--- config.mk ---
export PLATFORM = asap7
export DESIGN_NAME = nios2_oci_dct_capture
export DESIGN_NICKNAME = d
export VERILOG_FILES = /design/src/rtl/nios2_oci_dct_capture.sv
export SDC_FILE = /design/constraint.sdc
export NUM_CORES = 1
export LEC_CHECK = 0
export ABC_AREA = 1
export BUFFER_PORTS_ARGS = -buffer_cell BUFx3_ASAP7_75t_R
export CAP_MARGIN = 20
export CORE_MARGIN = 1.5
export CORE_UTILIZATION = 62
export CORNER = TC
export DETAILED_ROUTE_END_ITERATION = 12
export PLACE_DENSITY = 0.82
export SKIP_CTS_REPAIR_TIMING = 1
export SLEW_MARGIN = 40
export SYNTH_ARGS = -nofsm -noshare
export SYNTH_HDL_FRONTEND = slang
export SYNTH_SLANG_ARGS = --single-unit
export TNS_END_PERCENT = 20
--- constraint.sdc ---
# times in ps, capacitances in fF
create_clock -name clk -period 430 [get_ports clk]
set_input_delay 43 -clock clk [delete_from_list [all_inputs] [get_ports clk]]
set_output_delay 43 -clock clk [all_outputs]
set_load 1 [all_outputs]
--- src/rtl/nios2_oci_dct_capture.sv ---
// Trace-capture ring buffer for the Nios II OCI debug path.
// Captures {dct_count, dct_buffer} beats while in CAPTURE, presents the oldest
// entry on a valid/ready read port, counts lost beats and sequences the
// end-of-test handshake (test_ending drains, test_has_ended aborts).
module nios2_oci_dct_capture #(
  parameter int DATA_W       = 30,
  parameter int COUNT_W      = 4,
  parameter int DEPTH        = 16,
  parameter int ADDR_W       = 4,
  parameter int STOP_ON_FULL = 0,
  parameter int OVF_W        = 16
) (
  input  logic               clk,
  input  logic               reset_n,
  input  logic               arm,
  input  logic [DATA_W-1:0]  dct_buffer,
  input  logic [COUNT_W-1:0] dct_count,
  input  logic               test_ending,
  input  logic               test_has_ended,
  input  logic               rd_ready,
  output logic               rd_valid,
  output logic [DATA_W-1:0]  rd_data,
  output logic [COUNT_W-1:0] rd_count,
  output logic [ADDR_W:0]    level,
  output logic [OVF_W-1:0]   overflow_cnt,
  output logic [1:0]         state,
  output logic               done
);

  localparam int ENT_W = COUNT_W + DATA_W;

  typedef enum logic [1:0] {
    S_IDLE    = 2'd0,
    S_CAPTURE = 2'd1,
    S_DRAIN   = 2'd2,
    S_DONE    = 2'd3
  } state_t;

  state_t              state_q, state_d;
  logic [ADDR_W-1:0]   wr_ptr_q, wr_ptr_d;
  logic [ADDR_W-1:0]   rd_ptr_q, rd_ptr_d;
  logic [ADDR_W:0]     level_q, level_d;
  logic [OVF_W-1:0]    ovf_q, ovf_d;
  logic [ENT_W-1:0]    mem [DEPTH];
  logic                push_req, pop, full, mem_we;

  // Overflow count sticks at all-ones instead of wrapping.
  function automatic logic [OVF_W-1:0] sat_inc(input logic [OVF_W-1:0] v);
    return (&v) ? v : v + 1'b1;
  endfunction

  assign full      = (level_q == (ADDR_W+1)'(DEPTH));
  assign rd_valid  = (level_q != '0) && ((state_q == S_CAPTURE) || (state_q == S_DRAIN));
  assign {rd_count, rd_data} = mem[rd_ptr_q];
  assign pop       = rd_valid && rd_ready;
  assign push_req  = (state_q == S_CAPTURE) && (dct_count != '0);
  assign level        = level_q;
  assign overflow_cnt = ovf_q;
  assign state        = state_q;
  assign done         = (state_q == S_DONE);

  // Next-state: pointer/level bookkeeping, overflow policy and handshake FSM.
  always_comb begin
    state_d  = state_q;
    wr_ptr_d = wr_ptr_q;
    rd_ptr_d = rd_ptr_q;
    level_d  = level_q;
    ovf_d    = ovf_q;
    mem_we   = 1'b0;

    if (test_has_ended) begin
      // Abort wins over everything; any beat or pop this cycle is discarded.
      state_d  = S_DONE;
      wr_ptr_d = '0;
      rd_ptr_d = '0;
      level_d  = '0;
    end else begin
      if (push_req && (pop || !full)) begin
        // A pop in the same cycle frees a slot, so a full buffer still accepts.
        mem_we   = 1'b1;
        wr_ptr_d = wr_ptr_q + 1'b1;
        if (!pop) level_d = level_q + 1'b1;
      end else if (push_req) begin
        ovf_d = sat_inc(ovf_q);
        if (STOP_ON_FULL == 0) begin
          // Overwrite the oldest entry: head moves past it, level stays full.
          mem_we   = 1'b1;
          wr_ptr_d = wr_ptr_q + 1'b1;
          rd_ptr_d = rd_ptr_q + 1'b1;
        end
      end

      if (pop) begin
        rd_ptr_d = rd_ptr_q + 1'b1;
        if (!push_req) level_d = level_q - 1'b1;
      end

      unique case (state_q)
        S_IDLE: begin
          if (arm) begin
            state_d  = S_CAPTURE;
            wr_ptr_d = '0;
            rd_ptr_d = '0;
            level_d  = '0;
            ovf_d    = '0;
          end
        end
        S_CAPTURE: begin
          if (test_ending) state_d = S_DRAIN;
        end
        S_DRAIN: begin
          if (level_d == '0) state_d = S_DONE;
        end
        S_DONE: begin
          if (arm) begin
            state_d  = S_CAPTURE;
            wr_ptr_d = '0;
            rd_ptr_d = '0;
            level_d  = '0;
            ovf_d    = '0;
          end
        end
        default: state_d = S_IDLE;
      endcase
    end
  end

  // Control state with asynchronous active-low reset.
  always_ff @(posedge clk or negedge reset_n) begin
    if (!reset_n) begin
      state_q  <= S_IDLE;
      wr_ptr_q <= '0;
      rd_ptr_q <= '0;
      level_q  <= '0;
      ovf_q    <= '0;
    end else begin
      state_q  <= state_d;
      wr_ptr_q <= wr_ptr_d;
      rd_ptr_q <= rd_ptr_d;
      level_q  <= level_d;
      ovf_q    <= ovf_d;
    end
  end

  // Beat storage; contents are not reset and only meaningful under rd_valid.
  always_ff @(posedge clk) begin
    if (mem_we) mem[wr_ptr_q] <= {dct_count, dct_buffer};
  end

endmodule

==> results of run 1 <==
-- metal layers --
layer  global-route usage [%]  part of all wire, %
M2                      28.40                   35
M3                      26.00                   51
M4                      1.756                   12
M5                      1.659                  1.8
M6                          0                    0
M7                          0                    0
-- critical path, cell delays in order, from the launching register on --
cell,delay [ps]
DFFASRHQNx1,62
BUFx6f,30
INVx11,16
BUFx12f,34
AO21x1,22
AO21x1,16
AND3x1,28
NOR2x1,14
AO32x1,42
BUFx3,22
-- where the power goes --
| group | total, W | switching, W | internal [W] | leakage (nW) |
|---|---|---|---|---|
| combinational | 0.000860 | 0.000411 | 0.000449 | 267 |
| clock | 0.00111 | 0.000555 | 0.000556 | 18.5 |
| sequential | 0.00185 | 0.0000921 | 0.00176 | 121 |
| total | 0.00382 | 0.00106 | 0.00276 | 406 |
-- kinds of logic after synthesis --
group / after synthesis
AOI/OAI and AO/OA: 1185
buffers and inverters: 338
other: 1
and+or+nand+nor: 837
DFF: 575
xor gates and xnor gates: 11
-- worst paths after layout --
kind	startpoint	end	slack, ps	cells after the start
worst max-delay path	rd_ptr_q[0]	rd_data[3]	-23	9
worst min-delay path	reset_n	level[3]	1	4
worst max register to register	state[1]	mem[8][27]	27	9
worst min register to register	overflow_cnt[15]	overflow_cnt[15]	65	1
max in group asynchronous	reset_n	wr_ptr_q[0]	384	4
min in group clk	rd_ready	level[2]	4	5
-- cell type report --
cell class	instances	area (sq um)
Fill cell	2861	201.0
Multi-Input combinational cell	2033	188.4
Sequential cell	575	170.4
Timing Repair Buffer	254	28.61
Clock buffer	42	11.12
Tap cell	182	5.307
Inverter	59	2.843
Tie cell	31	1.356
Clock inverter	12	1.298
-- through the flow --
step / worst slack [ps] / util [%] / hold slack [ps] / instance area, sq um / power, W
global route: -32.08 / 67.06 / 1.992 / 409.3 / 0.003902
floorplan: 76.73 / - / 21.84 / 384.4 / 0.002527
global placement: 65.79 / 62.91 / 59.45 / 384.0 / 0.002691
CTS: -51.40 / 64.95 / -54.86 / 396.4 / 0.003763
finish: -22.54 / 67.06 / 0.9716 / 409.3 / 0.003822
detailed placement: 60.34 / 62.91 / 59.49 / 384.0 / 0.002703
-- state kept, by name, summed over array words and instances (netlist names) --
name / count
level: 5
mem: 544
overflow_cnt: 16
rd_ptr_q: 4
state: 2
wr_ptr_q: 4
-- placed cells by master, fill, tap and decap left out, types with 15 or more instances in the layout --
| master | netlist | final |
|---|---|---|
| AO21x1 | 896 | 896 |
| NOR2x1 | 603 | 603 |
| DFFHQNx1 | 544 | 544 |
| AOI21x1 | 215 | 215 |
| BUFx3 | 48 | 113 |
| OR3x1 | 105 | 105 |
| BUFx2 | 222 | 84 |
| AND3x1 | 56 | 56 |
| INVx1 | 56 | 52 |
| BUFx16f | 0 | 40 |
| AO32x1 | 37 | 37 |
| NAND2x1 | 35 | 35 |
| DFFASRHQNx1 | 31 | 31 |
| TIEHIx1 | 1 | 31 |
| BUFx6f | 6 | 17 |
| OAI21x1 | 15 | 15 |
| BUFx8 | 0 | 15 |
==> reports/results.txt, run 1 <==
outcome - finished, violations left
failing checks - setup timing
Post-Syn Area - 383.0 sq um
post-synthesis cell count - 2,947
RePlAce Congestion - 0.5671
Synth Flop Type - DFFHQNx1
routed wl M4 - 1052 microns
first-pass iteration count of the detailed router - 4
arrival time at the worst endpoint - 410 ps
RSZ-0062 raised after global routing - yes
compound-cell area share of the yosys netlist - 29.24%
Final HPWL DP - 4374 microns
Async S/R FF share, synth - 5.391%
leakage - 406.1 nW
initial DRC count - 634
Cell variety after synth - 35
largest family of logic cells by synthesized area - compound AO/OA/AOI/OAI gates
Yosys top cell by area - DFFHQNx1
share of post-route cells with drive strength above 1 - 12.18%
crit-path max FO - 34
Setup Viol. Count Final - 33
Worst Tran Pin Value - 208.3 ps
FF+latch count, synth - 575
number of global-route vias before repair - 23,530
residual DRC count - 0
Core Region - 610.3 sq um
port bufs - 98
register area share after synthesis - 44.48%
Placed Cells - 3,025
main area contributors after synthesis - DFFHQNx1, AO21x1, NOR2x1, AOI21x1, BUFx2
adder-cell area share of the yosys netlist - 0%
die area - 775.9 sq um
most common cell in the synthesized netlist - AO21x1
max frequency - 2210 MHz
setup slack after layout - -22.54 ps
post-DR vias/cell - 8.375
DR WL M3 - 4337 microns
Synth top cells by count - AO21x1, NOR2x1, DFFHQNx1
largest net degree at the start of global routing - 139
via count - 26,700
critical path capture point type - output port
Syn Area/Cell - 0.1300 sq um
Worst-Skew Late Latency - 107 ps
ant diodes - 0
Slew Limit Fails - 0
nets - 3,024
Synth Warn # - 1
CTS tree - done
drt total wl - 8473 microns
clock transition at the registers of the reported paths - 19 ps
Clock Tree Buf Depth - 3
grt total ovfl - 0
worst vdd ir - 4.930 mV
Die Y-Extent - 27.86 microns
crit path time final - 452.5 ps
HP Class - in2async
simple-gate portion of the synthesized area - 19.48%
TritonCTS buffer count - 30
Layout area overhead - 6.855%
CTS Sinks - 575
Synth top area share - 41.41%
antenna-violating nets left - 0
Finished Layout Cells - 3,188
max_cap viols - 0
Power Density - 9337 mW/mm^2
first-pass GRT wire length - 12,250 microns
DR WL/cell - 2.658 microns
I/O Pins - 99
Fin Clk Skew - 14.80 ps
Starting Density - 62.76%
startpoint types - flop
Die X-Extent - 27.86 microns
row count - 91
wl on M2 - 2929 microns
max_slew headroom - 34.92%
post-synthesis xor/xnor area fraction - 0.4644%
worst path required time - 387 ps
CTS root buffer - BUFx8
htree depth - 1
final hold violations - 0
Setup CP Type - reg2out
total global-route track usage - 11.98%
final period utilization - 105.2%
setup TNS - -353.7 ps
No activity file was read; power rests on OpenSTA's default activity.
==> run 2, diff against run 1 <==
--- a/config.mk
+++ b/config.mk
@@ -8,11 +8,14 @@
 export ABC_AREA = 1
 export BUFFER_PORTS_ARGS = -buffer_cell BUFx3_ASAP7_75t_R
 export CAP_MARGIN = 20
+export CELL_PAD_IN_SITES_DETAIL_PLACEMENT = 1
+export CELL_PAD_IN_SITES_GLOBAL_PLACEMENT = 1
 export CORE_MARGIN = 1.5
-export CORE_UTILIZATION = 62
+export CORE_UTILIZATION = 50
 export CORNER = TC
 export DETAILED_ROUTE_END_ITERATION = 12
-export PLACE_DENSITY = 0.82
+export PLACE_DENSITY_LB_ADDON = 0.1
+export RECOVER_POWER = 50
 export SKIP_CTS_REPAIR_TIMING = 1
 export SLEW_MARGIN = 40
 export SYNTH_ARGS = -nofsm -noshare
==> reports/results.txt, run 2 (synthesis results as in run 1) <==
outcome - finished, violations left
failing checks - setup timing
final period utilization - 106.7% (+1.4 points)
crit-path cells - BUFx6f > BUFx16f > AO21x1 > AO21x1 > AND3x1 > NOR2x1 > AO32x1 > BUFx3
Switching Fraction - 27.35% (-0.33 points)
row count - 102 (+12%)
I/O Pins - 99 (unchanged)
CP max stage cell - DFFASRHQNx1
Setup Viol. Count Final - 37 (+12%)
Setup CP Type - reg2out
CTS Sinks - 575 (unchanged)
Hold Path Sink - mem[12][23]
Clock Tree Buf Depth - 3 (unchanged)
CTS root buffer - BUFx8
die area - 941.1 sq um (+21%)
post-DR vias/cell - 8.101 (-3.3%)
htree depth - 2 (+1)
Psw - 0.001065 W (+0.65%)
first-pass iteration count of the detailed router - 4 (unchanged)
Die X-Extent - 30.68 microns (+10%)
Worst Tran Pin Value - 220.2 ps (+11.93 ps)
max frequency - 2181 MHz (-1.3%)
max_slew headroom - 31.19% (-3.7 points)
antenna-violating nets left - 0 (unchanged)
HP Class - in2reg
crit-path max FO - 60 (+76%)
nets - 3,017 (-0.23%)
fin util - 53.51% (-14 points)
Worst Min Path Start - dct_buffer[23]
drt total wl - 9171 microns (+8.2%)
crit path time final - 458.6 ps (+6.071 ps)
Power Density - 9556 mW/mm^2 (+2.3%)
Layout area overhead - 6.368%
final hold violations - 0 (unchanged)
arrival time at the worst endpoint - 416 ps (+6 ps)
r2r worst-path depth - 9 (unchanged)
Worst-Skew Late Latency - 92 ps (-15 ps)
TritonCTS buffer count - 34 (+13%)
largest net degree at the start of global routing - 139 (unchanged)
port bufs - 98 (unchanged)
max_cap viols - 0 (unchanged)
Die Y-Extent - 30.68 microns (+10%)
Top reg by flops - mem
RSZ-0062 raised after global routing - yes
CTS tree - done
worst path required time - 387 ps (about the same)
total global-route track usage - 11.09% (-0.88 points)
via count - 26,380 (-1.2%)
RePlAce Congestion - 0.5480 (-3.4%)
flop-to-flop setup slack - -5 ps (-32 ps)
Slew Limit Fails - 0 (unchanged)
startpoint types - flop
commonest cells after routing, fill and taps aside - AO21x1, NOR2x1, DFFHQNx1
number of global-route vias before repair - 24,650 (+4.8%)
WHS Path Cells - 3
Core Region - 761.4 sq um (+25%)
grt total ovfl - 0 (unchanged)
worst stage delay on the critical path - 76 ps (+14 ps)
Flop pwr share - 47.6% (-0.8 points)
Starting Density - 50.31% (-12 points)
Critical R2R Capture - mem[2][14]
Final HPWL DP - 5007 microns (+14%)
reg2reg start - state[1]
residual DRC count - 0 (unchanged)
ant diodes - 0 (unchanged)
Int Power - 0.002828 W (+2.4%)
most used cell, CP - AO21x1
DR WL/cell - 2.817 microns (+6.0%)
leakage - 391.5 nW (-3.6%)
max FFs per register - 544 (unchanged)
first-pass GRT wire length - 13,500 microns (+10%)
most common cell after layout, fill and taps aside - AO21x1
initial DRC count - 597 (-5.8%)
setup slack after layout - -28.61 ps (-6.071 ps)
Clk pwr share - 31.3% (+2.2 points)
Final Total Pwr - 0.003894 W (+1.9%)
Fin Clk Skew - 8.205 ps (-6.597 ps)
clock transition at the registers of the reported paths - 18 ps (about the same)
critical path capture point type - output port
worst vdd ir - 3.915 mV (-21%)
share of post-route cells with drive strength above 1 - 11.70% (-0.48 points)
combinational share of power - 21.1% (-1.4 points)
-- run 2: cell types whose count changed in the layout (fill, tap and decap cells not counted), moves of 3 or more --
| cell | previous run | this run |
|---|---|---|
| BUFx2 | 84 | 113 |
| BUFx3 | 113 | 98 |
| BUFx8 | 15 | 6 |
| BUFx16f | 40 | 36 |
| BUFx10 | 13 | 10 |
| BUFx6f | 17 | 14 |
| INVx1 | 52 | 55 |
| INVx5 | 3 | 0 |
| NOR2x1 | 603 | 606 |
| NOR2x2 | 5 | 2 |
-- run 2: worst max-delay path: cells and delay by family, from the launching register on --
family          cells  cell delay, ps
compound gates      3              94
buf+inv             3              85
flops               1              76
simple gates        2              28
-- run 2: metal layers --
layer	part of all wire [%]	GRT usage [%]	vias to the layer above	routed length, microns
M7	0	0	-	0
M6	0	0	0	0
M5	1.8	1.645	0	164
M4	7.3	1.889	138	665
M3	50	23.64	1150	4623
M2	41	26.45	15090	3717
M1	-	-	10000	-
-- run 2: worst max-delay path by stage --
stage,start,end,slack (ps),depth (start not counted)
after floorplan,state[0],state[0],77,13
after global placement,state[1],mem[6][21],62,9
after detailed placement,state[1],mem[6][21],55,9
after CTS,rd_ptr_q[1],rd_data[20],-32,7
final,rd_ptr_q[0],rd_data[18],-29,8
after global routing,rd_ptr_q[0],rd_count[1],-31,8
-- run 2: cell type report --
| cell class | instances | area, sq um |
|---|---|---|
| sequential | 575 | 170.4 |
| tap | 256 | 7.465 |
| multi-input combinational | 2033 | 188.0 |
| timing repair buffer | 242 | 23.31 |
| inverter | 59 | 2.931 |
| fill | 5060 | 354.0 |
| clock buffer | 49 | 13.03 |
| tie | 31 | 1.356 |
| clock inverter | 10 | 0.9331 |
| timing repair inverter | 1 | 0.05832 |
-- run 2: metrics by stage --
stage / instance area (sq um) / setup TNS [ps] / instances / hold slack (ps) / worst slack [ps]
final: 407.4 / -308.5 / 3256 / 4.389 / -28.61
after global routing: 407.4 / -1487 / 3256 / -0.4342 / -30.69
after CTS: 401.0 / -841.9 / 3172 / -43.14 / -32.50
after detailed placement: 387.0 / 0 / 3113 / 60.76 / 54.56
after global placement: 387.0 / 0 / 3113 / 60.56 / 61.66
after floorplan: 384.4 / 0 / 2977 / 21.84 / 76.73
-- run 2: power by group through the flow --
stage	registers (W)	logic [W]	clock network (W)
final	0.00185	0.000820	0.00122
after floorplan	0.00190	0.000632	0
after global placement	0.00190	0.000801	0
after global routing	0.00186	0.000865	0.00127
after CTS	0.00186	0.000812	0.00123
after detailed placement	0.00191	0.000807	0
==> run 3, diff against run 2 <==
--- a/config.mk
+++ b/config.mk
@@ -14,7 +14,7 @@
 export CORE_UTILIZATION = 50
 export CORNER = TC
 export DETAILED_ROUTE_END_ITERATION = 12
-export PLACE_DENSITY_LB_ADDON = 0.1
+export PLACE_DENSITY = 0.94
 export RECOVER_POWER = 50
 export SKIP_CTS_REPAIR_TIMING = 1
 export SLEW_MARGIN = 40
==> reports/results.txt, run 3 (synthesis results as in run 1) <==
outcome - finished, violations left
failing checks - setup timing
setup slack after layout - -39.40 ps (-10.79 ps)
max_slew headroom - 27.85% (-3.3 points)
die area - 941.1 sq um (unchanged)
Worst Tran Pin Value - 230.9 ps (+10.66 ps)
Placed Cells - 3,101 (-0.39%)
CTS tree - done
CP max stage cell - DFFASRHQNx1
residual DRC count - 0 (unchanged)
CTS Sinks - 575 (unchanged)
Setup Viol. Count Final - 137 (+270%)
most common cell after layout, fill and taps aside - AO21x1
first-pass GRT wire length - 13,710 microns (+1.5%)
worst path required time - 387 ps (about the same)
CTS root buffer - BUFx8
crit-path cells - BUFx6f > BUFx16f > AO21x1 > AO21x1 > AND3x1 > NOR2x1 > AO32x1 > BUFx3
DR WL M3 - 5211 microns (+13%)
FF/Latch Area - 170.4 sq um (unchanged)
leakage - 406.3 nW (+3.8%)
placed cell areas - 385.8 sq um (-0.32%)
Slew Limit Fails - 0 (unchanged)
max FFs per register - 544 (unchanged)
Starting Density - 50.31% (unchanged)
crit path time final - 469.4 ps (+10.79 ps)
fin area - 413.5 sq um (+1.5%)
grt total ovfl - 0 (unchanged)
Power Density - 9666 mW/mm^2 (+1.1%)
routed wl M4 - 1293 microns (+94%)
Fillers - 4,958 (-2.0%)
wl on M2 - 3285 microns (-12%)
startpoint types - flop
Core Region - 761.4 sq um (unchanged)
WHS - 0.9353 ps (-3.453 ps)
first-pass iteration count of the detailed router - 4 (unchanged)
Final Total Pwr - 0.003997 W (+2.7%)
RePlAce Congestion - 0.5604 (+2.3%)
Fin Clk Skew - 15.92 ps (+7.717 ps)
total global-route track usage - 11.11% (+0.024 points)
nets - 3,037 (+0.66%)
Worst-Skew Late Latency - 109 ps (+17 ps)
final hold violations - 0 (unchanged)
number of global-route vias before repair - 25,470 (+3.3%)
flop-to-flop setup slack - -21 ps (-15 ps)
arrival time at the worst endpoint - 426 ps (+11 ps)
reg2reg start - state[1]
crit-path max FO - 60 (unchanged)
Layout area overhead - 7.959%
Clock Tree Buf Depth - 3 (unchanged)
ant diodes - 0 (unchanged)
htree depth - 1 (-1)
port bufs - 98 (unchanged)
pre-CTS setup slack - 47.75 ps (-6.810 ps)
largest net degree at the start of global routing - 97 (-30%)
Top reg by flops - mem
clock transition at the registers of the reported paths - 22 ps (+3 ps)
Final HPWL DP - 5071 microns (+1.3%)
antenna-violating nets left - 0 (unchanged)
worst vdd ir - 6.177 mV (+58%)
r2r worst-path depth - 9 (unchanged)
HP Class - in2async
most used cell, CP - AO21x1
RSZ-0062 raised after global routing - yes
drt total wl - 10,010 microns (+9.1%)
Die X-Extent - 30.68 microns (unchanged)
Finished Layout Cells - 3,278 (+0.68%)
post-DR vias/cell - 8.464 (+4.5%)
initial DRC count - 714 (+20%)
share of post-route cells with drive strength above 1 - 12.44% (+0.74 points)
max_cap viols - 0 (unchanged)
I/O Pins - 99 (unchanged)
TritonCTS buffer count - 31 (-8.8%)
row count - 102 (unchanged)
worst stage delay on the critical path - 71 ps (-5 ps)
critical path capture point type - output port
DR WL/cell - 3.053 microns (+8.4%)
final period utilization - 109.2% (+2.5 points)
Setup CP Type - reg2out
via count - 27,750 (+5.2%)
Die Y-Extent - 30.68 microns (unchanged)
Critical R2R Capture - mem[5][18]
max frequency - 2130 MHz (-2.3%)
commonest cells after routing, fill and taps aside - AO21x1, NOR2x1, DFFHQNx1
area taken by multi-input logic gates - 188.2 sq um (+0.10%)
-- run 3: cell types whose count changed in the layout (fill, tap and decap cells not counted), moves of 3 or more --
cell and change:
BUFx10 +6, BUFx16f +3, BUFx24 +3, BUFx4 +3, BUFx6f -5, BUFx8 +7, INVx5 +4
-- run 3: metrics by stage --
stage	utilization, %	TNS [ps]
floorplan	-	0
global placement	50.66	0
detailed placement	50.66	0
CTS	52.69	-1393
global route	54.31	-4540
finish	54.31	-1426
-- run 3: layout make-up --
| type | instances | area share [%] |
|---|---|---|
| timing repair inverter | 2 | 0.05289 |
| clock inverter | 11 | 0.4548 |
| inverter | 59 | 0.6664 |
| sequential | 575 | 41.20 |
| multi-input combinational | 2033 | 45.50 |
| tap | 256 | 1.805 |
| tie | 31 | 0.3279 |
| timing repair buffer | 264 | 6.713 |
| clock buffer | 47 | 3.279 |
-- run 3: power by group --
group | internal (W) | switching [W]
Clock | 0.000690 | 0.000595
Combinational | 0.000434 | 0.000423
Sequential | 0.00176 | 0.0000988
Total | 0.00288 | 0.00112
-- run 3: routing by layer --
layer	global-route usage [%]	part of all wire [%]	vias up
M1	-	-	10040
M2	25.61	33	15460
M3	24.57	52	2046
M4	1.758	13	195
M5	1.585	2.1	2
M6	0	0.010	0
M7	0	0	-
-- run 3: how the worst max path moves through the flow --
stage,start,end,cells past startpoint
floorplan,state[0],state[0],13
global placement,state[0],state[0],13
detailed placement,state[0],state[0],13
CTS,rd_ptr_q[0],rd_count[0],8
global route,rd_ptr_q[0],rd_data[24],8
finish,rd_ptr_q[0],rd_data[24],8
-- run 3: critical path, delay by kind of cell, from the launching register on --
family | cells | cell delay, ps
and+or+nand+nor | 2 | 39
AOI/OAI and AO/OA | 3 | 92
DFF | 1 | 71
buffers and inverters | 3 | 79
